$ cat src/rtl/keypad_pkg.sv
// Shared types and helpers for the 4x4 hex keypad column scanner.
// Latency: combinational helpers only, no state.
// Backpressure: none; pure definitions.
package keypad_pkg;

  typedef enum logic [2:0] {
    ST_IDLE     = 3'd0,
    ST_SETTLE   = 3'd1,
    ST_SAMPLE   = 3'd2,
    ST_DEBOUNCE = 3'd3,
    ST_PRESSED  = 3'd4
  } state_t;

  // Rows are active-low; bit 3 is the top row (row0).
  localparam logic [3:0] ROW_NONE = 4'b1111;
  localparam logic [3:0] ROW_0    = 4'b0111;
  localparam logic [3:0] ROW_1    = 4'b1011;
  localparam logic [3:0] ROW_2    = 4'b1101;
  localparam logic [3:0] ROW_3    = 4'b1110;

  // Exactly one row low; multi-row patterns are treated as no key.
  function automatic logic row_valid(input logic [3:0] r);
    return (r == ROW_0) || (r == ROW_1) || (r == ROW_2) || (r == ROW_3);
  endfunction

  // Hex code of the key at (column, active row pattern).
  function automatic logic [3:0] key_code(input logic [1:0] c, input logic [3:0] r);
    logic [1:0] ri;
    logic [3:0] k;
    case (r)
      ROW_0:   ri = 2'd0;
      ROW_1:   ri = 2'd1;
      ROW_2:   ri = 2'd2;
      default: ri = 2'd3;
    endcase
    case ({c, ri})
      4'h0: k = 4'h1;  4'h1: k = 4'h4;  4'h2: k = 4'h7;  4'h3: k = 4'hA;
      4'h4: k = 4'h2;  4'h5: k = 4'h5;  4'h6: k = 4'h8;  4'h7: k = 4'h0;
      4'h8: k = 4'h3;  4'h9: k = 4'h6;  4'hA: k = 4'h9;  4'hB: k = 4'hB;
      4'hC: k = 4'hF;  4'hD: k = 4'hE;  4'hE: k = 4'hD;  default: k = 4'hC;
    endcase
    return k;
  endfunction

  // One-hot-low column drive for the selected column.
  function automatic logic [3:0] col_onehot_n(input logic [1:0] c);
    return ~(4'b0001 << c);
  endfunction

endpackage

$ cat src/rtl/scan_counter.sv
// Shared settle/debounce counter with clear, load-one, increment and terminal compare.
// Latency: count updates on the next edge; hit_o is combinational from the count.
// Backpressure: none; controlled entirely by the owning FSM.
module scan_counter #(
  parameter int CNT_W = 8
) (
  input  logic             clk,
  input  logic             rst_n,
  input  logic             clr_i,
  input  logic             load1_i,
  input  logic             inc_i,
  input  logic [CNT_W-1:0] term_i,
  output logic             hit_o
);

  logic [CNT_W-1:0] cnt_q;
  logic [CNT_W-1:0] cnt_d;

  // Clear wins over load-one, which wins over increment.
  always_comb begin
    cnt_d = cnt_q;
    if (clr_i) begin
      cnt_d = '0;
    end else if (load1_i) begin
      cnt_d = CNT_W'(1);
    end else if (inc_i) begin
      cnt_d = cnt_q + CNT_W'(1);
    end
  end

  // Counter register.
  always_ff @(posedge clk or negedge rst_n) begin
    if (!rst_n) begin
      cnt_q <= '0;
    end else begin
      cnt_q <= cnt_d;
    end
  end

  assign hit_o = (cnt_q == term_i);

endmodule

$ cat src/rtl/keypad_scan_ctrl.sv
// Column-scan sequencer for a 4x4 hex keypad: settle, sample, debounce, report one event per press.
// Latency: key_valid in the 21st cycle after a column change (defaults) for a key already stable.
// Backpressure: none; scanning freezes while a key is held, enable low parks the block in IDLE.
module keypad_scan_ctrl
  import keypad_pkg::*;
#(
  parameter int SETTLE_CYCLES = 16,
  parameter int DEBOUNCE_CNT  = 4,
  parameter int CNT_W         = 8
) (
  input  logic       clk,
  input  logic       rst_n,
  input  logic       enable,
  input  logic [3:0] row,
  output logic [1:0] col,
  output logic [3:0] col_drv_n,
  output logic [3:0] key_value,
  output logic       key_valid,
  output logic       key_held
);

  // The counter holds its terminal value in the last cycle of a phase, so compare against N-1.
  localparam logic [CNT_W-1:0] SETTLE_TERM = CNT_W'(SETTLE_CYCLES - 1);
  localparam logic [CNT_W-1:0] DEB_TERM    = CNT_W'(DEBOUNCE_CNT - 1);

  state_t     state_q, state_d;
  logic [1:0] col_q, col_d;
  logic [3:0] pat_q, pat_d;
  logic [3:0] val_q, val_d;
  logic       vld_q, vld_d;

  logic             cnt_clr, cnt_load1, cnt_inc, cnt_hit;
  logic [CNT_W-1:0] cnt_term;

  assign cnt_term = (state_q == ST_SETTLE) ? SETTLE_TERM : DEB_TERM;

  scan_counter #(.CNT_W(CNT_W)) u_cnt (
    .clk     (clk),
    .rst_n   (rst_n),
    .clr_i   (cnt_clr),
    .load1_i (cnt_load1),
    .inc_i   (cnt_inc),
    .term_i  (cnt_term),
    .hit_o   (cnt_hit)
  );

  // Next-state, column, latch and counter control; enable low overrides every state.
  always_comb begin
    state_d   = state_q;
    col_d     = col_q;
    pat_d     = pat_q;
    val_d     = val_q;
    vld_d     = 1'b0;
    cnt_clr   = 1'b0;
    cnt_load1 = 1'b0;
    cnt_inc   = 1'b0;
    if (!enable) begin
      state_d = ST_IDLE;
      cnt_clr = 1'b1;
    end else begin
      case (state_q)
        ST_IDLE: begin
          state_d = ST_SETTLE;
          cnt_clr = 1'b1;
        end
        ST_SETTLE: begin
          if (cnt_hit) state_d = ST_SAMPLE;
          else         cnt_inc = 1'b1;
        end
        ST_SAMPLE: begin
          if (row_valid(row)) begin
            pat_d     = row;
            cnt_load1 = 1'b1;
            state_d   = ST_DEBOUNCE;
          end else begin
            col_d   = col_q + 2'd1;
            cnt_clr = 1'b1;
            state_d = ST_SETTLE;
          end
        end
        ST_DEBOUNCE: begin
          if (row == pat_q) begin
            if (cnt_hit) begin
              state_d = ST_PRESSED;
              cnt_clr = 1'b1;
              val_d   = key_code(col_q, pat_q);
              vld_d   = 1'b1;
            end else begin
              cnt_inc = 1'b1;
            end
          end else begin
            col_d   = col_q + 2'd1;
            cnt_clr = 1'b1;
            state_d = ST_SETTLE;
          end
        end
        ST_PRESSED: begin
          if (row == ROW_NONE) begin
            if (cnt_hit) begin
              col_d   = col_q + 2'd1;
              cnt_clr = 1'b1;
              state_d = ST_SETTLE;
            end else begin
              cnt_inc = 1'b1;
            end
          end else begin
            cnt_clr = 1'b1;
          end
        end
        default: begin
          state_d = ST_IDLE;
          cnt_clr = 1'b1;
        end
      endcase
    end
  end

  // State, column and key registers.
  always_ff @(posedge clk or negedge rst_n) begin
    if (!rst_n) begin
      state_q <= ST_IDLE;
      col_q   <= 2'd0;
      pat_q   <= ROW_NONE;
      val_q   <= 4'h0;
      vld_q   <= 1'b0;
    end else begin
      state_q <= state_d;
      col_q   <= col_d;
      pat_q   <= pat_d;
      val_q   <= val_d;
      vld_q   <= vld_d;
    end
  end

  assign col       = col_q;
  assign col_drv_n = (state_q == ST_IDLE) ? ROW_NONE : col_onehot_n(col_q);
  assign key_value = val_q;
  assign key_valid = vld_q;
  assign key_held  = (state_q == ST_PRESSED);

endmodule

$ cat config.mk
export PLATFORM = ihp-sg13g2
export DESIGN_NAME = keypad_scan_ctrl
export DESIGN_NICKNAME = d
export VERILOG_FILES = /design/src/rtl/keypad_pkg.sv /design/src/rtl/scan_counter.sv /design/src/rtl/keypad_scan_ctrl.sv
export SDC_FILE = /design/constraint.sdc
export NUM_CORES = 1
export LEC_CHECK = 0
export BUFFER_PORTS_ARGS = -buffer_cell sg13g2_buf_2
export CORE_UTILIZATION = 50
export DETAILED_ROUTE_END_ITERATION = 6
export MAX_ROUTING_LAYER = Metal4
export PLACE_DENSITY = 0.74
export SYNTH_ARGS = -nofsm -noshare
export SYNTH_HDL_FRONTEND = slang
export SYNTH_SLANG_ARGS = --single-unit
export TNS_END_PERCENT = 5
$ cat constraint.sdc
create_clock -name clk -period 3.5 [get_ports clk]
set_input_delay 0.175 -clock clk [delete_from_list [all_inputs] [get_ports clk]]
set_output_delay 0.175 -clock clk [all_outputs]
set_load 0.02 [all_outputs]
==> flow_metrics.py, run 1 <==
metrics = {
    "outcome": {
        "outcome": "finished, final reports clean",
    },
    "power": {
        "p_int_uw": 507,
        "leakage_nw": 138,
        "switchingPower_uw": 183,
        "swShare_pct": 26.5,
        "p_clk_share_pct": 16.1,
        "p_comb_share_pct": 25.7,
        "ir_worst_vdd_v": 0.00287,
        "power.density_nw_per_um2": 245,
        "p_seq_share_pct": 58.2,
    },
    "yosys": {
        "yosysSeqAreaShare_pct": 41.2,
        "yosys_warnings": 1,
        "synth_fp_nets": 184,
        "synth_seq_cells": 22,
        "yosysTopAreaCell": "dfrbpq_1",
        "synth.distinct_cells": 28,
        "synthTopCellsByArea": "dfrbpq_1, nor2_1, xnor2_1",
        "synth_top_area_share_pct": 41.2,
        "netlist_area_um2": 2620,
        "syn_avg_cell_area_um2": 14.8,
        "postSynthCellCount": 177,
    },
    "clock_network": {
        "cts_tree": "done",
        "clkSinkCount": 22,
        "clockBufferDepth": 2,
        "clk-insertion-delay-late_ps": 190,
        "postCtsHoldBufs": 0,
        "cts_root_buf": "buf_4",
        "post-cts-setup-buffer-count": 0,
        "cts_resized": 0,
        "h-tree-depth": 2,
        "cts_buffers": 5,
        "clkTransAtPathRegs_ps": 50,
    },
    "worst_setup_path": {
        "cp_max_fo": 8,
        "path_class": "reg2reg",
        "arrival_ps": 1550,
        "cp.required_ps": 3580,
        "cp-start-kind": "flop",
        "cp-end-kind": "flop",
    },
    "timing": {
        "fin_ws_ps": 2030,
        "period_needed_ps": 1470,
        "relSlewSlack_pct": 86.3,
        "fanout_violations": 0,
        "timing.final.crit_share_pct": 42.1,
        "final_hold_viol_count": 0,
        "fmax_mhz": 679,
        "setup_violations": 0,
        "worst_slew_pin_slew_ps": 345,
        "setup_tns_ps": 0,
        "maxSlewViolCount": 0,
        "rsz0062_at_grt": "no",
        "worst_clock_skew_ps": 4.94,
    },
    "routing": {
        "drt_iter0_markers": 95,
        "top_layer": "Metal4",
        "metal2Wirelength_um": 2320,
        "ant_nets": 0,
        "vias": 1268,
        "routed-wl-metal4_um": 128,
        "dr_wl_metal3_um": 1920,
        "drc": 0,
        "wl_per_cell_um": 21.5,
        "firstDrtPassIters": 4,
        "via_per_inst": 6.25,
        "drt_wl_total_um": 4370,
    },
    "layout": {
        "fill_cells": 292,
        "area_growth_pct": 7.63,
        "utilization_pct": 57.5,
        "final_cell_count_no_fill": 203,
        "drive_above_1_share_pct": 12.8,
        "final_cell_mix": "dfrbpq_1, inv_1, nor2_1, buf_2, nand2_1",
        "final_common_cell": "dfrbpq_1",
        "finalNetCount": 210,
        "n_antenna_cell": 0,
    },
    "global_route": {
        "grt_pass1_wl_um": 7340,
        "grt_max_degree": 9,
        "grtUsageTotal_pct": 8.13,
        "grt_pass1_vias": 1287,
        "grt.overflow.total": 0,
        "antenna_found_initial": 0,
    },
    "placement": {
        "place_congestion": 0.606,
        "numPortBuffers": 18,
        "dp_hpwl_um": 3470,
        "dpl.cell_count": 196,
        "pre_cts_slack_ps": 2030,
    },
    "floorplanning": {
        "initial_utilization_pct": 53.4,
        "n_tap_cell": 0,
        "die_h_um": 107,
        "core_um2": 4900,
        "ios": 19,
        "num_rows": 18,
        "die_x_um": 107,
        "die_area_um2": 11500,
    },
    "run": {
        "cap_viol_max_count": 0,
    },
    "hold_path": {
        "hold_class": "in2reg",
    },
}
==> cell families (layout without fill, tap and decap cells) <==
kind of cell | Yosys count | count (layout) | share of synthesized area [%]
buffers and inverters | 23 | 49 | 7.28
DFF | 22 | 22 | 41.2
AOI/OAI and AO/OA | 32 | 32 | 12.1
and+or+nand+nor | 81 | 81 | 27.8
xor gates and xnor gates | 12 | 12 | 6.66
muxes | 7 | 7 | 4.92
==> layer usage <==
| metal | track usage, % | vias to the layer above |
|---|---|---|
| Metal2 | 15.1 | 564 |
| Metal1 | - | 674 |
| Metal5 | - | - |
| Metal3 | 9.02 | 30 |
| Metal4 | 0 | 0 |
==> cell type report <==
cell class | instances | area [um^2] | area share (%)
clock inverter | 2 | 10.9 | 0.387
sequential | 22 | 1080 | 38.3
multi-input combinational | 132 | 1350 | 47.9
timing repair buffer | 25 | 214 | 7.60
clock buffer | 5 | 72.6 | 2.58
inverter | 17 | 92.5 | 3.29
==> per-stage QoR <==
step / cell area, um^2 / hold slack [ps] / total power, mW
after floorplan: 2620 / 265 / 0.536
after global placement: 2730 / 272 / 0.578
after detailed placement: 2730 / 275 / 0.583
after CTS: 2820 / 191 / 0.693
after global routing: 2820 / 194 / 0.729
final: 2820 / 192 / 0.691
==> worst max-delay path: stages (launching register included) <==
cell      delay (ps)
dfrbpq_1         270
xnor2_1          120
nor4_2           250
and3_1           240
nand3_1          280
mux2_1           200
==> power by group through the flow <==
stage | Clock (mW) | Sequential, mW | Combinational (mW)
floorplan | 0 | 0.403 | 0.133
global placement | 0 | 0.405 | 0.173
detailed placement | 0 | 0.406 | 0.177
CTS | 0.113 | 0.402 | 0.178
global route | 0.125 | 0.406 | 0.198
finish | 0.111 | 0.402 | 0.178
==> sequential cells by signal, indices dropped and copies added (netlist names) <==
name and cells:
key_value 4, state_q 3, pat_q 4, key_valid 1
u_cnt.cnt_q 8, col 2
==> final timing paths <==
| kind | slack, ps | cells after the start | end | start |
|---|---|---|---|---|
| min reg2reg | 280 | 2 | key_value[2]$_DFFE_PN0P_ | key_value[2]$_DFFE_PN0P_ |
| min in group asynchronous | 230 | 1 | state_q[2]$_DFFE_PN0P_ | rst_n |
| max reg2reg | 2030 | 5 | key_value[1]$_DFFE_PN0P_ | pat_q[2]$_DFFE_PN1P_ |
| min | 190 | 2 | state_q[0]$_DFFE_PN0P_ | enable |
| max in group asynchronous | 2720 | 3 | key_value[1]$_DFFE_PN0P_ | rst_n |
| max | 2030 | 5 | key_value[1]$_DFFE_PN0P_ | pat_q[2]$_DFFE_PN1P_ |
==> cell usage after synthesis, drive strengths merged <==
master	instances
a21o	1
a21oi	11
a221oi	3
a22oi	4
and2	2
and3	3
buf	6
dfrbpq	22
inv	17
mux2	7
nand2	15
nand2b	7
nand3	8
nand3b	2
nand4	2
nor2	18
nor2b	6
nor3	8
nor4	7
o21ai	13
or2	3
xnor2	9
xor2	3
(Power assumes the default switching activity.)
==> run 2: changes to the inputs <==
--- a/config.mk
+++ b/config.mk
@@ -9,7 +9,7 @@
 export CORE_UTILIZATION = 50
 export DETAILED_ROUTE_END_ITERATION = 6
 export MAX_ROUTING_LAYER = Metal4
-export PLACE_DENSITY = 0.74
+export PLACE_DENSITY = 0.77
 export SYNTH_ARGS = -nofsm -noshare
 export SYNTH_HDL_FRONTEND = slang
 export SYNTH_SLANG_ARGS = --single-unit
==> constraint.sdc (replaced) <==
create_clock -name clk -period 1.3 [get_ports clk]
set_input_delay 0.065 -clock clk [delete_from_list [all_inputs] [get_ports clk]]
set_output_delay 0.065 -clock clk [all_outputs]
set_load 0.02 [all_outputs]
==> run 2 against run 1 <==
Compared with the run above: sequential power grew to 2.7 times the previous value; sequential cell count unchanged; non-clock buffer count rose by 18; sequential share of layout area shrank 2.5 points; die area did not move; critical path type unchanged.
==> flow_metrics.py, run 2 (synthesized netlist as in run 1, its figures left out) <==
metrics = {
    "worst_setup_path": {
        "critPathMaxStageDelay_ps": 230,
        "reg2reg_depth": 6,
        "arrival_ps": 1330,
        "reg2reg_slack_ps": 40,
        "r2r-start": "state_q[0]$_DFFE_PN0P_",
        "cp-end-kind": "flop",
        "cp.required_ps": 1370,
        "cp-start-kind": "flop",
        "cpMaxStageDelayCell": "dfrbpq_2",
        "cp_cell_sequence": "nor2b_2 -> a22oi_1 -> nor3_2 -> nand3_1 -> o21ai_1 -> and3_1",
        "regToRegEndpoint": "state_q[0]$_DFFE_PN0P_",
        "cp_max_fo": 8,
        "path_class": "reg2reg",
        "crit_start": "state_q[0]$_DFFE_PN0P_",
    },
    "timing": {
        "worst_clock_skew_ps": 8.37,
        "whs_ps": 101,
        "worst_slew_pin_slew_ps": 237,
        "maxSlewViolCount": 0,
        "setup_tns_ps": 0,
        "final_hold_viol_count": 0,
        "fmax_mhz": 793,
        "timing.final.crit_share_pct": 97.0,
        "rsz0062_at_grt": "yes",
        "setup_violations": 0,
        "relSlewSlack_pct": 90.6,
        "period_needed_ps": 1260,
        "fanout_violations": 0,
    },
    "floorplanning": {
        "die_area_um2": 11500,
        "die_h_um": 107,
        "die_x_um": 107,
        "ios": 19,
        "n_tap_cell": 0,
        "num_rows": 18,
        "core_um2": 4900,
        "initial_utilization_pct": 53.4,
    },
    "global_route": {
        "grt_pass1_wl_um": 7660,
        "grt_max_degree": 9,
        "grt.overflow.total": 0,
        "antenna_found_initial": 0,
        "grt_pass1_vias": 1373,
        "grtUsageTotal_pct": 8.07,
    },
    "clock_network": {
        "clkSinkCount": 22,
        "clockBufferDepth": 2,
        "clkTransAtPathRegs_ps": 40,
        "cts_buffers": 5,
        "postCtsHoldBufs": 0,
        "clk-insertion-delay-late_ps": 190,
        "h-tree-depth": 2,
        "cts_tree": "done",
        "cts_root_buf": "buf_4",
    },
    "run": {
        "cap_viol_max_count": 0,
    },
    "layout": {
        "top_register": "u_cnt.cnt_q",
        "seqCellArea_um2": 1080,
        "area_growth_pct": 15.2,
        "utilization_pct": 61.5,
        "n_antenna_cell": 0,
        "finalNetCount": 228,
        "largest_register_ffs": 8,
        "drive_above_1_share_pct": 18.6,
        "multi_input_area_um2": 1400,
        "final_common_cell": "buf_2",
        "fill_cells": 265,
        "final_cell_mix": "buf_2, dfrbpq_1, buf_1",
    },
    "power": {
        "ir_worst_vdd_v": 0.00718,
        "switchingPower_uw": 506,
        "p_clk_share_pct": 15.6,
        "leakage_nw": 131,
        "p_comb_share_pct": 27.7,
        "swShare_pct": 26.8,
        "p_int_mw": 1.38,
        "power.density_nw_per_um2": 626,
        "p_seq_share_pct": 56.7,
    },
    "routing": {
        "via_per_inst": 6.08,
        "drt_iter0_markers": 94,
        "vias": 1343,
        "firstDrtPassIters": 4,
        "drc": 0,
        "wl_per_cell_um": 20.9,
        "drt_wl_total_um": 4620,
        "ant_nets": 0,
    },
    "placement": {
        "dp_hpwl_um": 3540,
        "numPortBuffers": 18,
        "place_congestion": 0.607,
    },
    "hold_path": {
        "hold_class": "in2async",
    },
    "outcome": {
        "outcome": "finished, final reports clean",
    },
}
[run 2: cell types whose count changed in the layout (fill, tap and decap cells not counted), sizes merged]
cell,delta
buf,+18
[run 2: power groups by stage]
stage	clock network, mW	logic (mW)	registers (mW)
4_1_cts	0.303	0.508	1.07
5_1_grt	0.326	0.574	1.08
6_report	0.294	0.523	1.07
3_3_place_gp	0	0.488	1.08
2_1_floorplan	0	0.358	1.08
3_5_place_dp	0	0.507	1.08
[run 2: layer usage]
layer / vias to the layer above / GRT usage (%) / wire [um] / share of wire, %
Metal1: 709 / - / - / -
Metal4: 0 / 0 / 97 / 2.1
Metal3: 22 / 9.21 / 2100 / 46
Metal2: 612 / 14.7 / 2420 / 52
Metal5: - / - / 0 / 0
[run 2: area by class of cell]
cell class | instances | area share (%)
multi-input combinational | 132 | 46.6
sequential | 22 | 35.8
timing repair buffer | 43 | 11.7
inverter | 17 | 3.13
clock buffer | 5 | 2.41
clock inverter | 2 | 0.361
[run 2: timing repair]
action                                  in CTS  in global routing
endpoints found under the setup margin       5                 14
resized for setup                            0                 13
setup buffers                                1                  8
pin swaps                                    1                  6
[run 2: critical path: cells and delay by family, from the launching register on]
kind	cells	cell delay [ps]
simple gates	4	670
compound gates	2	240
flops	1	230
[run 2: metrics by stage]
stage | worst slack [ps] | cell area [um^2] | power (mW) | std cells
floorplan | 114 | 2620 | 1.44 | 177
global placement | 38.2 | 2800 | 1.57 | 205
detailed placement | -10.6 | 2800 | 1.59 | 205
CTS | 1.81 | 2890 | 1.88 | 213
global route | -49.3 | 3010 | 1.98 | 221
finish | 38.4 | 3010 | 1.89 | 221
[run 2: worst max path at each step]
stage	slack [ps]	endpoint	cells after the start
final	40	state_q[0]$_DFFE_PN0P_	6
after detailed placement	-10	col[0]$_DFFE_PN0P_	6
after global placement	40	col[0]$_DFFE_PN0P_	6
after CTS	2	state_q[0]$_DFFE_PN0P_	6
after global routing	-50	u_cnt.cnt_q[1]$_DFFE_PN0P_	8
after floorplan	110	col[1]$_DFFE_PN0P_	7
==> run 3: changes to the inputs <==
--- a/config.mk
+++ b/config.mk
@@ -10,6 +10,7 @@
 export DETAILED_ROUTE_END_ITERATION = 6
 export MAX_ROUTING_LAYER = Metal4
 export PLACE_DENSITY = 0.77
+export RECOVER_POWER = 100
 export SYNTH_ARGS = -nofsm -noshare
 export SYNTH_HDL_FRONTEND = slang
 export SYNTH_SLANG_ARGS = --single-unit
==> run 3 against run 2 <==
Compared with the run above: cell count unchanged; sequential power about the same; combinational power decreased by 3%; global-route usage unchanged; die area unchanged; critical path type unchanged; largest power group unchanged; largest cell class unchanged; fmax increased by 0.51%.
==> flow_metrics.py, run 3 (synthesized netlist as in run 1, its figures left out) <==
metrics = {
    "worst_setup_path": {
        "cp.required_ps": 1370,
        "cp-start-kind": "flop",
        "reg2reg_slack_ps": 40,
        "cp_max_fo": 8,
        "r2r-start": "state_q[0]$_DFFE_PN0P_",
        "reg2reg_depth": 6,
        "regToRegEndpoint": "state_q[0]$_DFFE_PN0P_",
        "path_class": "reg2reg",
        "arrival_ps": 1320,
        "cp-end-kind": "flop",
    },
    "placement": {
        "numPortBuffers": 18,
        "dp_hpwl_um": 3540,
        "placed_area_um2": 2800,
        "place_congestion": 0.607,
        "dpl.cell_count": 205,
    },
    "clock_network": {
        "cts_root_buf": "buf_4",
        "clockBufferDepth": 2,
        "h-tree-depth": 2,
        "cts_buffers": 5,
        "clkSinkCount": 22,
        "postCtsHoldBufs": 0,
        "clk-insertion-delay-late_ps": 190,
        "clkTransAtPathRegs_ps": 40,
        "cts_tree": "done",
    },
    "layout": {
        "area_growth_pct": 14.4,
        "drive_above_1_share_pct": 13.1,
        "largest_register_ffs": 8,
        "final_cell_mix": "buf_1, dfrbpq_1, inv_1",
        "top_register": "u_cnt.cnt_q",
        "n_antenna_cell": 0,
        "final_cell_area_um2": 2990,
        "final_common_cell": "buf_1",
        "final_cell_count_no_fill": 221,
        "finalNetCount": 228,
    },
    "floorplanning": {
        "die_h_um": 107,
        "n_tap_cell": 0,
        "ios": 19,
        "num_rows": 18,
        "initial_utilization_pct": 53.4,
        "core_um2": 4900,
        "die_x_um": 107,
        "die_area_um2": 11500,
    },
    "hold_path": {
        "min_to": "u_cnt.cnt_q[0]$_DFFE_PN0P_",
        "min-delay-start": "enable",
        "hold_class": "in2reg",
        "min_path_cells": 3,
    },
    "outcome": {
        "outcome": "finished, final reports clean",
    },
    "global_route": {
        "grt_pass1_wl_um": 7660,
        "grtUsagemetal4_pct": 0,
        "grt_pass1_vias": 1373,
        "grtUsagemetal3_pct": 9.21,
        "grt_max_degree": 9,
        "antenna_found_initial": 0,
        "gr-max-usage-layer": "Metal2",
        "metal2_usage_pct": 14.7,
        "grtUsageTotal_pct": 8.07,
        "grt.overflow.total": 0,
    },
    "run": {
        "cap_viol_max_count": 0,
    },
    "routing": {
        "routed-wl-metal4_um": 137,
        "drt_wl_total_um": 4590,
        "via_per_inst": 6.15,
        "vias": 1359,
        "firstDrtPassIters": 4,
        "ant_nets": 0,
        "metal2Wirelength_um": 2360,
        "dr_wl_metal3_um": 2100,
        "drt_iter0_markers": 81,
        "drc": 0,
        "wl_per_cell_um": 20.8,
    },
    "timing": {
        "relSlewSlack_pct": 90.5,
        "setup_violations": 0,
        "period_needed_ps": 1260,
        "maxSlewViolCount": 0,
        "fanout_violations": 0,
        "worst_slew_pin_slew_ps": 237,
        "final_hold_viol_count": 0,
        "rsz0062_at_grt": "yes",
        "timing.final.crit_share_pct": 96.5,
        "worst_clock_skew_ps": 8.50,
        "fmax_mhz": 797,
    },
    "power": {
        "leakage_nw": 130,
        "power.density_nw_per_um2": 625,
        "ir_worst_vdd_v": 0.00716,
        "power_mw": 1.87,
    },
}
[run 3: how the worst max path moves through the flow]
stage                                     from                    endpoint  slack (ps)  cells after the start
finish                  state_q[0]$_DFFE_PN0P_      state_q[0]$_DFFE_PN0P_          40                      6
floorplan           u_cnt.cnt_q[4]$_DFFE_PN0P_          col[1]$_DFFE_PN0P_         110                      7
CTS                     state_q[0]$_DFFE_PN0P_      state_q[0]$_DFFE_PN0P_           2                      6
global placement        state_q[0]$_DFFE_PN0P_          col[0]$_DFFE_PN0P_          40                      6
detailed placement      state_q[0]$_DFFE_PN0P_          col[0]$_DFFE_PN0P_         -10                      6
global route            state_q[2]$_DFFE_PN0P_  u_cnt.cnt_q[1]$_DFFE_PN0P_         -50                      8
[run 3: power breakdown]
| group | switching (mW) | total [mW] | internal [mW] |
|---|---|---|---|
| combinational | 0.296 | 0.507 | 0.211 |
| sequential | 0.0595 | 1.07 | 1.01 |
| clock | 0.147 | 0.293 | 0.146 |
[run 3: through the flow]
stage	TNS, ps	hold WS [ps]	util [%]	worst slack (ps)
floorplan	0	155	-	114
global placement	0	276	57.1	38.2
detailed placement	-26.6	284	57.1	-10.6
CTS	0	99.2	59.0	1.81
global route	-265	111	61.1	-49.3
finish	0	107	61.1	44.9
[run 3: cell type report]
type | count | area (um^2)
clock buffers | 5 | 72.6
repair buffers | 43 | 330
fillers | 273 | 1910
clock inverters | 2 | 10.9
multi-input cells | 132 | 1400
inverters | 17 | 94.3
flip-flops and latches | 22 | 1080
[run 3: worst max-delay path, cell delays in order (launching register included)]
cell and delay (ps):
dfrbpq_2 230, nor2b_2 140, a22oi_1 120, nor3_2 230
nand3_1 160, o21ai_1 120, and3_1 140
[run 3: repair_timing]
item	4_1_cts	5_1_grt
setup endpoints to repair	5	14
pin swaps	1	6
gates resized for setup	0	13
setup buffers	1	8
[run 3: layer usage]
metal / share of wire (%) / vias to the layer above
Metal2: 51 / 620
Metal5: 0 / -
Metal3: 46 / 29
Metal4: 3.0 / 0
Metal1: - / 710
